$ cat config.mk
export PLATFORM = ihp-sg13g2
export DESIGN_NAME = branch_resolve_stage
export DESIGN_NICKNAME = d
export VERILOG_FILES = /design/src/rtl/branch_resolve_stage.sv
export SDC_FILE = /design/constraint.sdc
export NUM_CORES = 1
export LEC_CHECK = 0
export BUFFER_PORTS_ARGS = -buffer_cell sg13g2_buf_2
export CORE_MARGIN = 20
export CORE_UTILIZATION = 50
export CTS_CLUSTER_SIZE = 5
export DETAILED_ROUTE_END_ITERATION = 10
export MAX_ROUTING_LAYER = Metal4
export PLACE_DENSITY = 0.9
export SETUP_SLACK_MARGIN = 0.2
export SYNTH_ARGS = -nofsm -noshare
export SYNTH_HDL_FRONTEND = slang
export SYNTH_SLANG_ARGS = --single-unit
$ cat constraint.sdc
create_clock -name clk_i -period 1.62 [get_ports clk_i]
set_clock_uncertainty 0.1 [all_clocks]
set_input_delay 0.162 -clock clk_i [delete_from_list [all_inputs] [get_ports clk_i]]
set_output_delay 0.162 -clock clk_i [all_outputs]
set_load 0.05 [all_outputs]
$ cat src/rtl/branch_resolve_stage.sv
// Execute-to-memory register stage: resolves conditional branches against NZCV,
// emits a one-cycle taken pulse and squashes the wrong-path shadow behind it.
module branch_resolve_stage #(
  parameter int WORD   = 32,
  parameter int SHADOW = 1
) (
  input  logic            clk_i,
  input  logic            rst_n_i,
  input  logic            valid_i,
  input  logic            stall_i,
  input  logic            flush_i,
  input  logic [WORD-1:0] alu_result_i,
  input  logic [3:0]      status_reg_i,
  input  logic            is_cond_branch_i,
  input  logic [3:0]      cond_code_i,
  input  logic [WORD-1:0] branch_target_i,
  input  logic            reg_wr_en_i,
  input  logic [3:0]      reg_dest_i,
  input  logic            mem_rd_en_i,
  input  logic            mem_wr_en_i,
  input  logic [WORD-1:0] store_data_i,
  output logic            valid_o,
  output logic [WORD-1:0] alu_result_o,
  output logic [WORD-1:0] store_data_o,
  output logic            reg_wr_en_o,
  output logic            mem_rd_en_o,
  output logic            mem_wr_en_o,
  output logic [3:0]      reg_dest_o,
  output logic            branch_taken_o,
  output logic [WORD-1:0] branch_target_o
);

  localparam logic [1:0] SHADOW_LD = SHADOW[1:0];

  logic [1:0] shadow_cnt;
  logic       cond_pass;
  logic       flag_n, flag_z, flag_c, flag_v;

  assign {flag_n, flag_z, flag_c, flag_v} = status_reg_i;

  always_comb begin
    cond_pass = 1'b0;
    case (cond_code_i)
      4'b0000: cond_pass = flag_z;
      4'b0001: cond_pass = !flag_z;
      4'b0010: cond_pass = flag_c;
      4'b0011: cond_pass = !flag_c;
      4'b0100: cond_pass = flag_n;
      4'b0101: cond_pass = !flag_n;
      4'b0110: cond_pass = flag_v;
      4'b0111: cond_pass = !flag_v;
      4'b1000: cond_pass = flag_c && !flag_z;
      4'b1001: cond_pass = !flag_c || flag_z;
      4'b1010: cond_pass = (flag_n == flag_v);
      4'b1011: cond_pass = (flag_n != flag_v);
      4'b1100: cond_pass = !flag_z && (flag_n == flag_v);
      4'b1101: cond_pass = flag_z || (flag_n != flag_v);
      4'b1110: cond_pass = 1'b1;
      default: cond_pass = 1'b0;
    endcase
  end

  always_ff @(posedge clk_i) begin
    if (!rst_n_i) begin
      valid_o         <= 1'b0;
      alu_result_o    <= '0;
      store_data_o    <= '0;
      reg_wr_en_o     <= 1'b0;
      mem_rd_en_o     <= 1'b0;
      mem_wr_en_o     <= 1'b0;
      reg_dest_o      <= '0;
      branch_taken_o  <= 1'b0;
      branch_target_o <= '0;
      shadow_cnt      <= '0;
    end else if (flush_i) begin
      valid_o        <= 1'b0;
      reg_wr_en_o    <= 1'b0;
      mem_rd_en_o    <= 1'b0;
      mem_wr_en_o    <= 1'b0;
      branch_taken_o <= 1'b0;
      shadow_cnt     <= '0;
    end else if (stall_i) begin
      // payload holds, but the taken pulse must never stretch
      branch_taken_o <= 1'b0;
    end else begin
      branch_taken_o <= 1'b0;
      alu_result_o   <= alu_result_i;
      store_data_o   <= store_data_i;
      reg_dest_o     <= reg_dest_i;
      if (valid_i && shadow_cnt == 2'd0) begin
        valid_o     <= 1'b1;
        reg_wr_en_o <= reg_wr_en_i;
        mem_rd_en_o <= mem_rd_en_i;
        mem_wr_en_o <= mem_wr_en_i;
        if (is_cond_branch_i && cond_pass) begin
          branch_taken_o  <= 1'b1;
          branch_target_o <= branch_target_i;
          shadow_cnt      <= SHADOW_LD;
        end
      end else begin
        valid_o     <= 1'b0;
        reg_wr_en_o <= 1'b0;
        mem_rd_en_o <= 1'b0;
        mem_wr_en_o <= 1'b0;
        if (valid_i) shadow_cnt <= shadow_cnt - 2'd1;
      end
    end
  end

endmodule

Yosys cells after proc, flatten, opt, wreduce, memory -nomap -nowiden
Index checks and enable logic that the tools add are counted. Widths: inputs -> output; s select.

Magnitude comparators: 0. Divide/modulo/power cells: 0. Equality and inequality tests: 17. Shift operators: 0. $mul: 0. $add $sub $neg: 1. Reduce and logical (&&, ||, !) cells: 18. Bitwise gates (word level): 4. Multiplexer cells: 9.

Operators by type and width (number): $eq 4x4->1 const B (7); $eq 4x3->1 const B (4); $pmux 1 s15 (1); $eq 4x2->1 const B (2); $mux 2 (3); $mux 1 (5); $eq 4x1->1 const B (1); $logic_and 1x1->1 (4); $logic_not 1->1 (4); $logic_not 4->1 (1); $not 1->1 (4); $reduce_and 4->1 (1); $reduce_or 4->1 (1); $reduce_and 3->1 (1); $logic_not 2->1 (1); $logic_or 1x1->1 (2); $ne 2x1->1 const B (1); $reduce_and 2->1 (1); $reduce_bool 2->1 (1); $reduce_or 2->1 (1); $sub 2x1->2 const B (1); $eq 1x1->1 (1); $ne 1x1->1 (1).

Bits of input ports: 117. Register bits: 107. Bits in read-only memories: 0. Output and inout bits: 105. RAM bits: 0. Bits in latches: 0. Word-level logic and storage cells: 59. Memories kept: 0.

Longest topological paths before layout
Word-level depth: 6. Gate-level depth with buffers: 8. Depth with buffers taken out: 6.

Least setup slack after synthesis
Ideal clock, no wire load.

Kind: in2reg. Start: input port status_reg_i[0]. End: register branch_target_o[10]. Stages: 8. Data required time: 1.398 ns. Path buffers: 2. Slack: 0.283 ns. Data arrival time: 1.116 ns. Library setup time: 0.122 ns. Path through: xor2_1 -> mux2_2 -> or4_1 -> nand4_1 -> and4_1 -> buf_8 -> buf_16 -> mux2_1.

Word-level cells in the longest chain between the ends: 5. Elaborated cells on any way between the ends: 8. Classes of those cells: eq/ne (2); mux (1); reduce/logical (5).

RTL lines: from (decl) (line 13) `input logic [3:0] status_reg_i,`; $ne 1x1->1 / $eq 1x1->1 (equally long branches); $logic_or 1x1->1 / $logic_and 1x1->1 (equally long branches) (line 57, 56); $pmux 1 s15 (*) (line 43) `case (cond_code_i)`; $logic_and 1x1->1 (*) (line 95) `if (is_cond_branch_i && cond_pass) begin`; $reduce_and 4->1 (no source line) (*); to (signal assigned) (line 97) `branch_target_o <= branch_target_i;`; to (decl) (line 30) `output logic [WORD-1:0] branch_target_o`.

Every way passes the cells marked *; elsewhere a longest branch is shown, timed or not. A chain may end at the register's enable or synchronous reset.

Worst setup path in the final report
Start: register shadow_cnt[0]. End: register branch_target_o[3].

Word-level cells in the longest chain between the ends: 3.

RTL lines: from (decl) (line 35) `logic [1:0] shadow_cnt;`; from (signal assigned) (line 105) `if (valid_i) shadow_cnt <= shadow_cnt - 2'd1;`; $logic_not 2->1 (line 90) `if (valid_i && shadow_cnt == 2'd0) begin`; $logic_and 1x1->1 (line 90); $reduce_and 4->1 (no source line).

Every way passes these cells.

==> out/metrics.yaml <==
netlist.area_leader.share: 0.577
fin_cells: 881
muxShareOfSynthArea: 0.208
grt_max_degree: 17
core_area_um2: 17300
drv_fanout: 1
via_per_inst: 5.19
cts_buffer_depth: 2
synth-simple-area-share: 0.155
required_ns: 1.73
gp_congestion: 0.764
period_share: 0.847
hold_class: "in2reg"
fin_nets: 995
io-pin-count: 222
syn_inst: 415
drt-wirelength-per-cell_um: 29.7
peakVddDrop_uv: 6150
synth_area_um2: 9090
yosys-top-cells-area: "dfrbpq_1 (58%), mux2_1 (20%), and2_1 (13%)"
holdPathStages: 3
clkPwrFrac: 0.235
drtIter0Drc: 259
reg2reg_depth: 5
drive_above_1_share: 0.288
fmax_ghz: 0.729
fillers: 587
antennaDiodeCount: 0
p_leak_uw: 0.343
cts_sinks: 107
rsz0062_at_grt: "true"
worstMarginPinSlew_ns: 0.252
row_count: 34
synth_top_area_cell: "dfrbpq_1"
synth_comb_area_leader: "multiplexers"
root_buffer: "buf_4"
ant_nets: 0
max_cap_violations: 0
syn_to_final_growth_pct: 54.2
dp_cells: 755
ys.warnings.count: 1
postCtsSetupRepairBufs: 0
dr.pass1.iters: 4
dp_hpwl_um: 17700
powerDensity_nw_per_um2: 423
worstPathArrival_ns: 1.48
power_frac_comb: 0.138
switching_share: 0.181
synth_compound_area_frac: 0.0104
p_int_uw: 4860
start_util: 0.526
grt_use_total: 0.146
critPathLaunchType: "flop"
die_w_um: 175
tap-cell-count: 0
cts_tree: "built"
violations: "max-fanout violations"
setup_viol: 0
syn_avg_cell_area_um2: 21.9
slew_viol_final: 0
synth-xor-area-share: 0.00639
synth_seq_cells: 107
worstSetupPathType: "reg2reg"
p_sw_uw: 1080
fin_crit_ns: 1.37
status: "complete, but fails checks"
die_y_um: 175
clkTransAtPathRegs_ns: 0.04
regArea_um2: 5240
critPathMaxFanout: 8
routed_wirelength_um: 26100
die_area_um2: 30600
cts_buffers: 17
io_buffers: 221
grt_pass1_vias: 4608
clock_latency_ns: 0.33
setup_tns_ns: 0
multi_input_area_um2: 3470
synth.distinct_cells: 29
route.detailed.drc: 0
slew_headroom: 0.900
pwr-share-seq: 0.627
htreeDepth: 4
grt_pass1_wl_um: 35900
antenna_found_initial: 0
vias: 4569
seq_area_frac_synth: 0.577
finalHoldViolCount: 0
overflow: 0
endpoint_kind: "flop"
[worst paths after layout]
kind                                      endpoint  slack (ns)        startpoint
worst max register to register  branch_target_o[3]        0.25     shadow_cnt[0]
worst min register to register             valid_o        0.22           valid_o
worst max-delay path            branch_target_o[3]        0.25     shadow_cnt[0]
worst min-delay path              alu_result_o[10]       0.002  alu_result_i[10]
[cells in the mapped netlist]
master	n
nor2b_1	1
buf_2	4
dfrbpq_1	107
nand2_1	1
and4_1	1
mux2_2	4
nor3_1	1
nand2b_1	2
buf_16	3
inv_1	5
a221oi_1	1
nor4_1	1
and2_1	132
xor2_1	1
buf_8	1
o21ai_1	2
a21oi_1	2
or3_1	1
nand3_1	2
xnor2_1	3
mux2_1	100
nand3b_1	1
nor2_1	9
a22oi_1	4
tiehi	1
buf_1	22
nand4_1	1
and3_1	1
or4_1	1
[kinds of logic after synthesis]
family | after synthesis
other | 1
AO/OA/AOI/OAI | 9
buffers and inverters | 35
XOR/XNOR | 4
AND/OR/NAND/NOR | 155
flip-flops | 107
multiplexers | 104
[critical path, cell delays in order (launching register included)]
cell and delay [ns]:
dfrbpq_1 0.19, or3_1 0.21, nor3_1 0.10, and4_2 0.30, buf_1 0.17, mux2_1 0.19
[flip-flops by register name, summed over array words and instances, names as in the netlist, 2 cells and up]
register         cells
alu_result_o        32
branch_target_o     32
reg_dest_o           4
store_data_o        32
shadow_cnt           2
[power groups by stage]
| stage | combinational, uW | clock, uW | sequential [uW] |
|---|---|---|---|
| 4_1_cts | 774 | 1400 | 3710 |
| 2_1_floorplan | 259 | 0 | 3890 |
| 3_5_place_dp | 628 | 0 | 3750 |
| 5_1_grt | 864 | 1500 | 3720 |
| 3_3_place_gp | 613 | 0 | 3750 |
| 6_report | 821 | 1390 | 3720 |
[metal layers]
metal | global-route usage | wire length (um)
Metal2 | 0.286 | 14700
Metal3 | 0.146 | 10100
Metal4 | 0.00720 | 1340
Metal5 | - | 0
[cells in the final DEF, fill, tap and decap left out]
master / instances
mux2_1: 100
mux2_2: 4
a221oi_1: 1
o21ai_1: 2
inv_1: 10
tiehi: 107
buf_4: 1
a21oi_1: 2
dfrbpq_1: 107
nor2_2: 1
buf_8: 20
dlygate4sd3_1: 104
or4_1: 1
nand2b_1: 2
nor3_1: 1
nand2_1: 1
or3_1: 1
nand3b_1: 1
buf_2: 227
xor2_1: 1
nor2_1: 8
and2_1: 132
and4_2: 1
nand3_1: 2
a22oi_1: 4
xnor2_1: 3
nor4_1: 1
buf_1: 33
nand4_1: 1
nor2b_1: 1
and3_1: 1
[layout make-up]
| type | instances | share of cell area |
|---|---|---|
| clock buffers | 17 | 0.0280 |
| clock inverters | 5 | 0.00194 |
| inverters | 5 | 0.00194 |
| multi-input cells | 272 | 0.247 |
| flip-flops and latches | 107 | 0.374 |
| tie cells | 107 | 0.0554 |
| repair buffers | 368 | 0.292 |
[metrics by stage]
stage / setup slack (ns) / hold WS (ns) / total power [uW] / util / instance area (um^2)
final: 0.248 / 0.00246 / 5930 / 0.812 / 14000
after global placement: 0.0305 / 0.207 / 4360 / 0.689 / 11900
after floorplan: 0.283 / 0.171 / 4150 / - / 9860
after detailed placement: -0.0182 / 0.217 / 4380 / 0.689 / 11900
after CTS: 0.223 / 0.000372 / 5890 / 0.803 / 13900
after global routing: 0.199 / -0.0125 / 6080 / 0.812 / 14000
[what timing repair did]
action	in CTS	in global routing
setup endpoints to repair	0	23
hold buffers	95	9
endpoints found under the hold margin	93	9
resized for setup	0	2
No activity file was read; power rests on OpenSTA's default activity.
